--- src/rtl/signed_seq_div.sv ---
// Signed sequential divider sized for the 7x5 signed multiplier product domain.
// A 12-bit signed dividend is divided by a 5-bit signed divisor using unsigned
// restoring division on the magnitudes, one quotient bit per clock, then sign-fixed
// and saturated to a 7-bit signed quotient.
//
// Ports:
//   clk        clock, rising edge active
//   rst_n      asynchronous active-low reset
//   start      request, accepted only when idle
//   dividend   12-bit two's-complement dividend
//   divisor    5-bit two's-complement divisor
//   busy       high while iterating or fixing signs
//   done       one-cycle pulse when results are updated
//   quotient   7-bit two's-complement quotient (saturated on overflow)
//   remainder  5-bit two's-complement remainder, sign of the dividend
//   ovf        true quotient outside -64..63
//   dbz        divisor was zero
module signed_seq_div (
    input  logic        clk,
    input  logic        rst_n,
    input  logic        start,
    input  logic [11:0] dividend,
    input  logic [4:0]  divisor,
    output logic        busy,
    output logic        done,
    output logic [6:0]  quotient,
    output logic [4:0]  remainder,
    output logic        ovf,
    output logic        dbz
);

    typedef enum logic [1:0] {StIdle, StCalc, StFix, StDone} state_t;

    state_t      state_q, state_d;
    logic [3:0]  cnt_q;
    logic [11:0] acc_q;    // dividend magnitude, shifted out as quotient bits shift in
    logic [5:0]  prem_q;   // partial remainder
    logic [4:0]  dmag_q;
    logic        qneg_q, rneg_q;
    logic        zpend_q;  // zero divisor seen; results are written on the following edge
    logic [6:0]  quotient_q;
    logic [4:0]  remainder_q;
    logic        ovf_q, dbz_q;

    logic [11:0] dvd_mag;
    logic [4:0]  dsr_mag;
    logic [6:0]  trial;
    logic        trial_ge;
    logic [5:0]  trial_diff;
    logic [4:0]  rem_signed;

    assign dvd_mag    = dividend[11] ? (12'd0 - dividend) : dividend;
    assign dsr_mag    = divisor[4] ? (5'd0 - divisor) : divisor;
    assign trial      = {prem_q, acc_q[11]};
    assign trial_ge   = trial >= {2'b00, dmag_q};
    assign trial_diff = trial[5:0] - {1'b0, dmag_q};
    assign rem_signed = rneg_q ? (5'd0 - prem_q[4:0]) : prem_q[4:0];

    // State register
    always_ff @(posedge clk or negedge rst_n) begin
        if (!rst_n) begin
            state_q <= StIdle;
        end else begin
            state_q <= state_d;
        end
    end

    // Next-state logic
    always_comb begin
        state_d = state_q;
        case (state_q)
            StIdle: begin
                if (zpend_q) begin
                    state_d = StDone;
                end else if (start && (divisor != 5'd0)) begin
                    state_d = StCalc;
                end
            end
            StCalc:  if (cnt_q == 4'd11) state_d = StFix;
            StFix:   state_d = StDone;
            StDone:  state_d = StIdle;
            default: state_d = StIdle;
        endcase
    end

    assign busy = (state_q == StCalc) || (state_q == StFix);
    assign done = (state_q == StDone);

    // Datapath and result registers
    always_ff @(posedge clk or negedge rst_n) begin
        if (!rst_n) begin
            cnt_q       <= 4'd0;
            acc_q       <= 12'd0;
            prem_q      <= 6'd0;
            dmag_q      <= 5'd0;
            qneg_q      <= 1'b0;
            rneg_q      <= 1'b0;
            zpend_q     <= 1'b0;
            quotient_q  <= 7'd0;
            remainder_q <= 5'd0;
            ovf_q       <= 1'b0;
            dbz_q       <= 1'b0;
        end else begin
            case (state_q)
                StIdle: begin
                    if (zpend_q) begin
                        zpend_q     <= 1'b0;
                        quotient_q  <= 7'd0;
                        remainder_q <= 5'd0;
                        ovf_q       <= 1'b0;
                        dbz_q       <= 1'b1;
                    end else if (start) begin
                        acc_q   <= dvd_mag;
                        dmag_q  <= dsr_mag;
                        prem_q  <= 6'd0;
                        cnt_q   <= 4'd0;
                        qneg_q  <= dividend[11] ^ divisor[4];
                        rneg_q  <= dividend[11];
                        zpend_q <= (divisor == 5'd0);
                    end
                end
                StCalc: begin
                    acc_q  <= {acc_q[10:0], trial_ge};
                    prem_q <= trial_ge ? trial_diff : trial[5:0];
                    cnt_q  <= cnt_q + 4'd1;
                end
                StFix: begin
                    remainder_q <= rem_signed;
                    dbz_q       <= 1'b0;
                    if (qneg_q) begin
                        // -64 is representable, so a magnitude of exactly 64 is not overflow
                        if (acc_q > 12'd64) begin
                            quotient_q <= 7'h40;
                            ovf_q      <= 1'b1;
                        end else begin
                            quotient_q <= 7'd0 - acc_q[6:0];
                            ovf_q      <= 1'b0;
                        end
                    end else begin
                        if (acc_q > 12'd63) begin
                            quotient_q <= 7'h3F;
                            ovf_q      <= 1'b1;
                        end else begin
                            quotient_q <= acc_q[6:0];
                            ovf_q      <= 1'b0;
                        end
                    end
                end
                default: ;
            endcase
        end
    end

    assign quotient  = quotient_q;
    assign remainder = remainder_q;
    assign ovf       = ovf_q;
    assign dbz       = dbz_q;

endmodule

--- config.mk ---
export PLATFORM = ihp-sg13g2
export DESIGN_NAME = signed_seq_div
export DESIGN_NICKNAME = d
export VERILOG_FILES = /design/src/rtl/signed_seq_div.sv
export SDC_FILE = /design/constraint.sdc
export NUM_CORES = 1
export LEC_CHECK = 0
export ABC_AREA = 1
export BUFFER_PORTS_ARGS = -buffer_cell sg13g2_buf_2
export CAP_MARGIN = 20
export CELL_PAD_IN_SITES_DETAIL_PLACEMENT = 2
export CELL_PAD_IN_SITES_GLOBAL_PLACEMENT = 2
export CORE_ASPECT_RATIO = 0.8
export CORE_MARGIN = 25
export CORE_UTILIZATION = 34
export CTS_CLUSTER_SIZE = 5
export DETAILED_ROUTE_END_ITERATION = 8
export HOLD_SLACK_MARGIN = 0.1
export MAX_ROUTING_LAYER = Metal4
export PLACE_DENSITY = 0.77
export SYNTH_ARGS = -nofsm -noshare
export SYNTH_HDL_FRONTEND = slang
export SYNTH_SLANG_ARGS = --single-unit
--- constraint.sdc ---
create_clock -name clk -period 1.07 [get_ports clk]
set_input_delay 0.2675 -clock clk [delete_from_list [all_inputs] [get_ports clk]]
set_output_delay 0.2675 -clock clk [all_outputs]
set_load 0.05 [all_outputs]
==> results.toml, run 1 <==
[synthesis]
ys_types = 25
synth-seq-cells = 46
synth_area_mm2 = 0.004683
synthCells = 319
synth_flop_cell = "dfrbpq_1"
postSynthAreaPerCell_um2 = 14.68
ys_seq_area_share_pct = 48.13
synth_nets = 339
yosys_warnings = 1

[timing]
post-route-min-period_ns = 1.219
tightest_slew_ns = 0.2483
setup_violations = 17
min_period_over_period_pct = 113.9
rsz0062_at_grt = "true"
fanout_violations = 0
fin_worst_skew_ns = 0.007517
hold_viol = 0
slew-limit-headroom_pct = 90.10
finalMaxSlewViolations = 0
layout_setup_ws_ns = -0.1492
fmax_ghz = 0.8202
setup_tns_ns = -1.355

[clock_network]
cts_buffers = 9
cts_tree = "built"
cts_hold_buf = 0
cts_buffer_depth = 2
clkSinkCount = 46
h-tree-depth = 3
clock_latency_ns = 0.23
clk_pin_slew_ns = 0.05
cts_root_buf = "buf_4"

[power]
power_leakage_nw = 462.8
peakVddDrop_mv = 25.92
cellPowerDensity_mw_per_mm2 = 1386

[setup_path]
start_kind = "flip-flop"
r2r-start = "dmag_q[1]$_DFFE_PN0P_"
r2r_end = "prem_q[3]$_DFFE_PN0P_"
critPathBufInv = 2
slowest_delay_ns = 0.20
r2r_slack_ns = -0.15
cp.arrival_ns = 1.34
crit_path_max_fanout = 6
r2r_cells = 13
cp_cell_sequence = "inv_4 -> nor2_2 -> o21ai_1 -> nand2_1 -> nand2_2 -> nand2_2 -> nand2_2 -> nand2_2 -> nand4_1 -> buf_2 -> a21oi_2 -> o21ai_1 -> nand2_1"
cp_top_family = "simple AND/OR/NAND/NOR gates"
slowest_stage = "dfrbpq_2"
critPathKind = "flip-flop to flip-flop"
cpMostUsedCell = "nand2_2"
cp-end-kind = "flip-flop"
cp.required_ns = 1.19

[floorplan]
coreArea_mm2 = 0.01333
die-area_mm2 = 0.02808
io_pins = 36
nWellTaps = 0
die_w_um = 181.2
fp.dieH_um = 155.0
rows = 27
start_util_pct = 35.14

[drt]
drc = 0
vias = 2586
drt-pass1-iter-count = 4
ant_nets = 0
vias_per_cell = 5.514
finalWirelength_um = 11970
wl_per_cell_um = 25.52
drtIter0Drc = 112

[cells_and_area]
fillers = 918
area_growth_pct = 33.90
layout_commonest_cell = "buf_1"
post-route-cell-area_mm2 = 0.006271
multi_input_area_mm2 = 0.002257
finalNetCount = 484
final_cell_mix = "buf_1 (85), buf_2 (50), o21ai_1 (49), nand2_1 (47), dfrbpq_1 (37)"
drive_gt1_share_pct = 27.93
diodes = 0
regArea_mm2 = 0.002270

[place]
gp_congestion = 0.5936
post-dp-hpwl_um = 9093
port_buffers = 35
detailed_place.area_mm2 = 0.005587

[run_status]
violations = "negative setup slack"
status = "complete, but fails checks"

[job]
max_cap_violations = 0

[grt]
grt_usage_pct = 7.835
gr-total-overflow = 0
grt_pass1_wl_um = 18450
antenna_found_initial = 0
grt_max_degree = 9
grt_pass1_vias = 2799

[min_path]
hold_class = "input pin to asynchronous set/reset pin"
## report_power, final
group	switching (W)	internal, W
Clock	0.000401	0.000367
Sequential	0.000380	0.00342
Combinational	0.00242	0.00170
## layout make-up
type / count / area share, %
multi-input combinational: 224 / 36.00
clock inverter: 2 / 0.1736
inverter: 41 / 4.051
timing repair buffer: 142 / 20.92
clock buffer: 14 / 2.662
sequential: 46 / 36.20
## flip-flops by register name, indices dropped and copies added (netlist names)
signal     flops
prem_q         6
cnt_q          4
state_q        2
dbz            1
zpend_q        1
dmag_q         5
rneg_q         1
acc_q         12
qneg_q         1
ovf            1
remainder      5
quotient       7
## worst max-delay path by stage
| stage | start | to | slack, ns | depth (start not counted) |
|---|---|---|---|---|
| global placement | dividend[0] | acc_q[10]$_DFFE_PN0P_ | -0.17 | 10 |
| CTS | dmag_q[0]$_DFFE_PN0P_ | prem_q[3]$_DFFE_PN0P_ | -0.11 | 12 |
| global route | dmag_q[1]$_DFFE_PN0P_ | acc_q[0]$_DFFE_PN0P_ | -0.26 | 13 |
| finish | dmag_q[1]$_DFFE_PN0P_ | prem_q[3]$_DFFE_PN0P_ | -0.15 | 13 |
| floorplan | dividend[0] | acc_q[10]$_DFFE_PN0P_ | -0.08 | 9 |
| detailed placement | dividend[0] | acc_q[10]$_DFFE_PN0P_ | -0.26 | 10 |
## timing repair
item                                   CTS  global route
pin swaps                               11            26
setup endpoints to repair               16            31
setup buffers                           12            19
endpoints found under the hold margin    0             0
resized for setup                       17            49
## layer usage
layer / track usage [%] / wire [µm] / share of wire (%)
Metal5: - / 0 / 0
Metal4: 0 / 89 / 0.74
Metal3: 8.582 / 5006 / 42
Metal2: 14.69 / 6871 / 57
## Yosys cell counts, types with 3 or more instances
library cell	instances	area, µm²
nand2_1	54	391.9
o21ai_1	49	444.5
dfrbpq_1	46	2253
inv_1	39	212.3
nor2_1	26	188.7
xnor2_1	22	319.3
a21oi_1	15	136.1
a22oi_1	11	119.3
nand3_1	9	81.65
buf_1	7	50.80
xor2_1	6	87.09
nor2_2	5	54.43
nor3_1	5	45.36
a21oi_2	4	58.06
nand2_2	4	43.55
nand2b_1	4	36.29
a21o_1	3	38.10
nand3b_1	3	38.10
## worst reg2reg max path, stage delays in order, from the launching register on
cell and delay, ns:
dfrbpq_2 0.20, inv_4 0.03, nor2_2 0.06, o21ai_1 0.10, nand2_1 0.07, nand2_2 0.07
nand2_2 0.04, nand2_2 0.05, nand2_2 0.04, nand4_1 0.12, buf_2 0.15, a21oi_2 0.07
o21ai_1 0.06, nand2_1 0.04
## kinds of logic after synthesis
logic type             count (synthesis)  synth area share, %
AND/OR/NAND/NOR                      114                19.88
XOR/XNOR                              28                8.680
flip-flops                            46                48.13
buffers and inverters                 49                6.316
AO/OA/AOI/OAI                         82                17.00
## stage by stage
stage          worst slack [ns]  hold WS (ns)  util [%]  total power (W)  std cells
6_report                -0.1492        0.2658     47.06         0.008689        469
5_1_grt                 -0.2583        0.2615     47.06         0.009288        469
3_3_place_gp            -0.1713        0.2806     41.93         0.007076        427
3_5_place_dp            -0.2560        0.2824     41.93         0.007276        427
2_1_floorplan          -0.07635        0.2718         -         0.005928        319
4_1_cts                 -0.1083        0.2496     44.42         0.008239        455
(Power assumes the default switching activity.)
==> inputs of run 2 (changes only) <==
BUFFER_PORTS_ARGS = default   (was -buffer_cell sg13g2_buf_2)
CORE_UTILIZATION = 35   (was 34)
CTS_CLUSTER_DIAMETER = 60   (was default)
DONT_BUFFER_PORTS = 1   (was default)
PLACE_DENSITY = 0.74   (was 0.77)
==> results.toml, run 2 (synthesized netlist as in run 1, its figures left out) <==
[cells_and_area]
largest_register_ffs = 12
diodes = 0
fillers = 839
final_cell_mix = "buf_1 (78), nand2_1 (49), o21ai_1 (49), dfrbpq_1 (40), inv_1 (30)"
max_flop_register = "acc_q"
layout.cells.non_filler = 422
layout_commonest_cell = "buf_1"
finalNetCount = 437
area_growth_pct = 22.90
drive_gt1_share_pct = 20.85

[run_status]
violations = "negative setup slack"
status = "complete, but fails checks"

[floorplan]
start_util_pct = 37.04
coreArea_mm2 = 0.01264
nWellTaps = 0
die-area_mm2 = 0.02752
io_pins = 36
fp.dieH_um = 153.5
rows = 26
die_w_um = 179.3

[setup_path]
crit_path_max_fanout = 2
cp-end-kind = "flip-flop"
cp.arrival_ns = 1.36
critPathKind = "flip-flop to flip-flop"
start_kind = "flip-flop"
cp.required_ns = 1.19

[timing]
tightest_slew_ns = 0.2509
hold_viol = 0
setup_violations = 15
post-route-min-period_ns = 1.243
finalMaxSlewViolations = 0
rsz0062_at_grt = "true"
fin_worst_skew_ns = 0.005888
min_period_over_period_pct = 116.1
slew-limit-headroom_pct = 89.99
layout_setup_ws_ns = -0.1726
fanout_violations = 0
fmax_ghz = 0.8048

[clock_network]
h-tree-depth = 3
cts_root_buf = "buf_4"
clkSinkCount = 46
cts_buffers = 9
cts_tree = "built"
clk_pin_slew_ns = 0.05
cts_hold_buf = 0
clock_latency_ns = 0.24
cts_buffer_depth = 2

[grt]
grt_pass1_vias = 2632
grt_pass1_wl_um = 17650
antenna_found_initial = 0
grt_usage_pct = 7.822
gr-total-overflow = 0
grt_max_degree = 47

[place]
port_buffers = 0
post-dp-hpwl_um = 8437
gp_congestion = 0.5825
placed_cells = 378

[job]
max_cap_violations = 0

[min_path]
hold_class = "input pin to asynchronous set/reset pin"

[drt]
vias_per_cell = 5.746
drt-pass1-iter-count = 4
drc = 0
wl_per_cell_um = 27.71
vias = 2425
ant_nets = 0
finalWirelength_um = 11690
drtIter0Drc = 127

[power]
peakVddDrop_mv = 14.73
total_power_w = 0.008479
power_leakage_nw = 454.2
cellPowerDensity_mw_per_mm2 = 1473
## run 2: changes by cell type in the layout (fill, tap and decap cells not counted), moves of 2 or more
cell,change
buf_2,-37
nand2_2,-2
nand2_1,+2
inv_1,-4
buf_4,+2
dfrbpq_1,+3
dfrbpq_2,-3
buf_1,-7
buf_8,-4
inv_2,+4
## run 2: final timing paths
kind | startpoint | endpoint | slack (ns) | cells after the start
worst min register to register | cnt_q[3]$_DFFE_PN0P_ | cnt_q[3]$_DFFE_PN0P_ | 0.31 | 1
min in group clk | dividend[11] | rneg_q$_DFFE_PN0P_ | 0.14 | 2
worst max-delay path | dmag_q[1]$_DFFE_PN0P_ | prem_q[3]$_DFFE_PN0P_ | -0.17 | 14
max in group asynchronous | rst_n | remainder[2]$_DFFE_PN0P_ | 0.89 | 0
worst max register to register | dmag_q[1]$_DFFE_PN0P_ | prem_q[3]$_DFFE_PN0P_ | -0.17 | 14
worst min-delay path | rst_n | acc_q[7]$_DFFE_PN0P_ | 0.13 | 0
## run 2: what timing repair did
action,in CTS,in global routing
setup endpoints to repair,24,39
cloned,0,0
gates resized for setup,18,42
pin swaps,7,18
setup buffers,12,22
## run 2: through the flow
step	TNS [ns]	setup WS, ns	hold slack [ns]	utilization [%]	instance area (µm²)
4_1_cts	-0.8954	-0.1231	0.1282	43.31	5476
3_3_place_gp	-0.4995	-0.1075	0.2852	40.67	5142
3_5_place_dp	-1.585	-0.1890	0.2990	40.67	5142
5_1_grt	-3.519	-0.3107	0.1128	45.52	5755
2_1_floorplan	-0.2828	-0.07635	0.2718	-	4690
6_report	-1.547	-0.1726	0.1315	45.52	5755
## run 2: routing by layer
metal / track usage, % / up-vias / routed length (µm)
Metal5: - / - / 0
Metal4: 0 / 0 / 136
Metal3: 8.866 / 18 / 4997
Metal2: 14.33 / 1125 / 6558
Metal1: - / 1282 / -
## run 2: area by class of cell
class	count	area [µm²]	area share (%)
Timing Repair Buffer	95	814.7	14.16
Inverter	41	261.3	4.540
Clock inverter	2	10.89	0.1892
Multi-Input combinational cell	224	2237	38.87
Clock buffer	14	166.9	2.900
Sequential cell	46	2264	39.34
## run 2: report_power, final
part | internal [W] | switching [W]
sequential | 0.00342 | 0.000775
clock | 0.000367 | 0.000404
combinational | 0.00153 | 0.00199
total | 0.00531 | 0.00317
## run 2: worst max-delay path: stages, from the launching register on
cell and delay [ns]:
dfrbpq_2 0.19, inv_2 0.04, nor2_2 0.04, o21ai_1 0.12, nand2_1 0.09, nand2_2 0.05, buf_1 0.07, buf_1 0.06
buf_1 0.06, buf_1 0.06, buf_1 0.07, xnor2_1 0.10, a21oi_2 0.07, o21ai_1 0.05, nand2_1 0.06
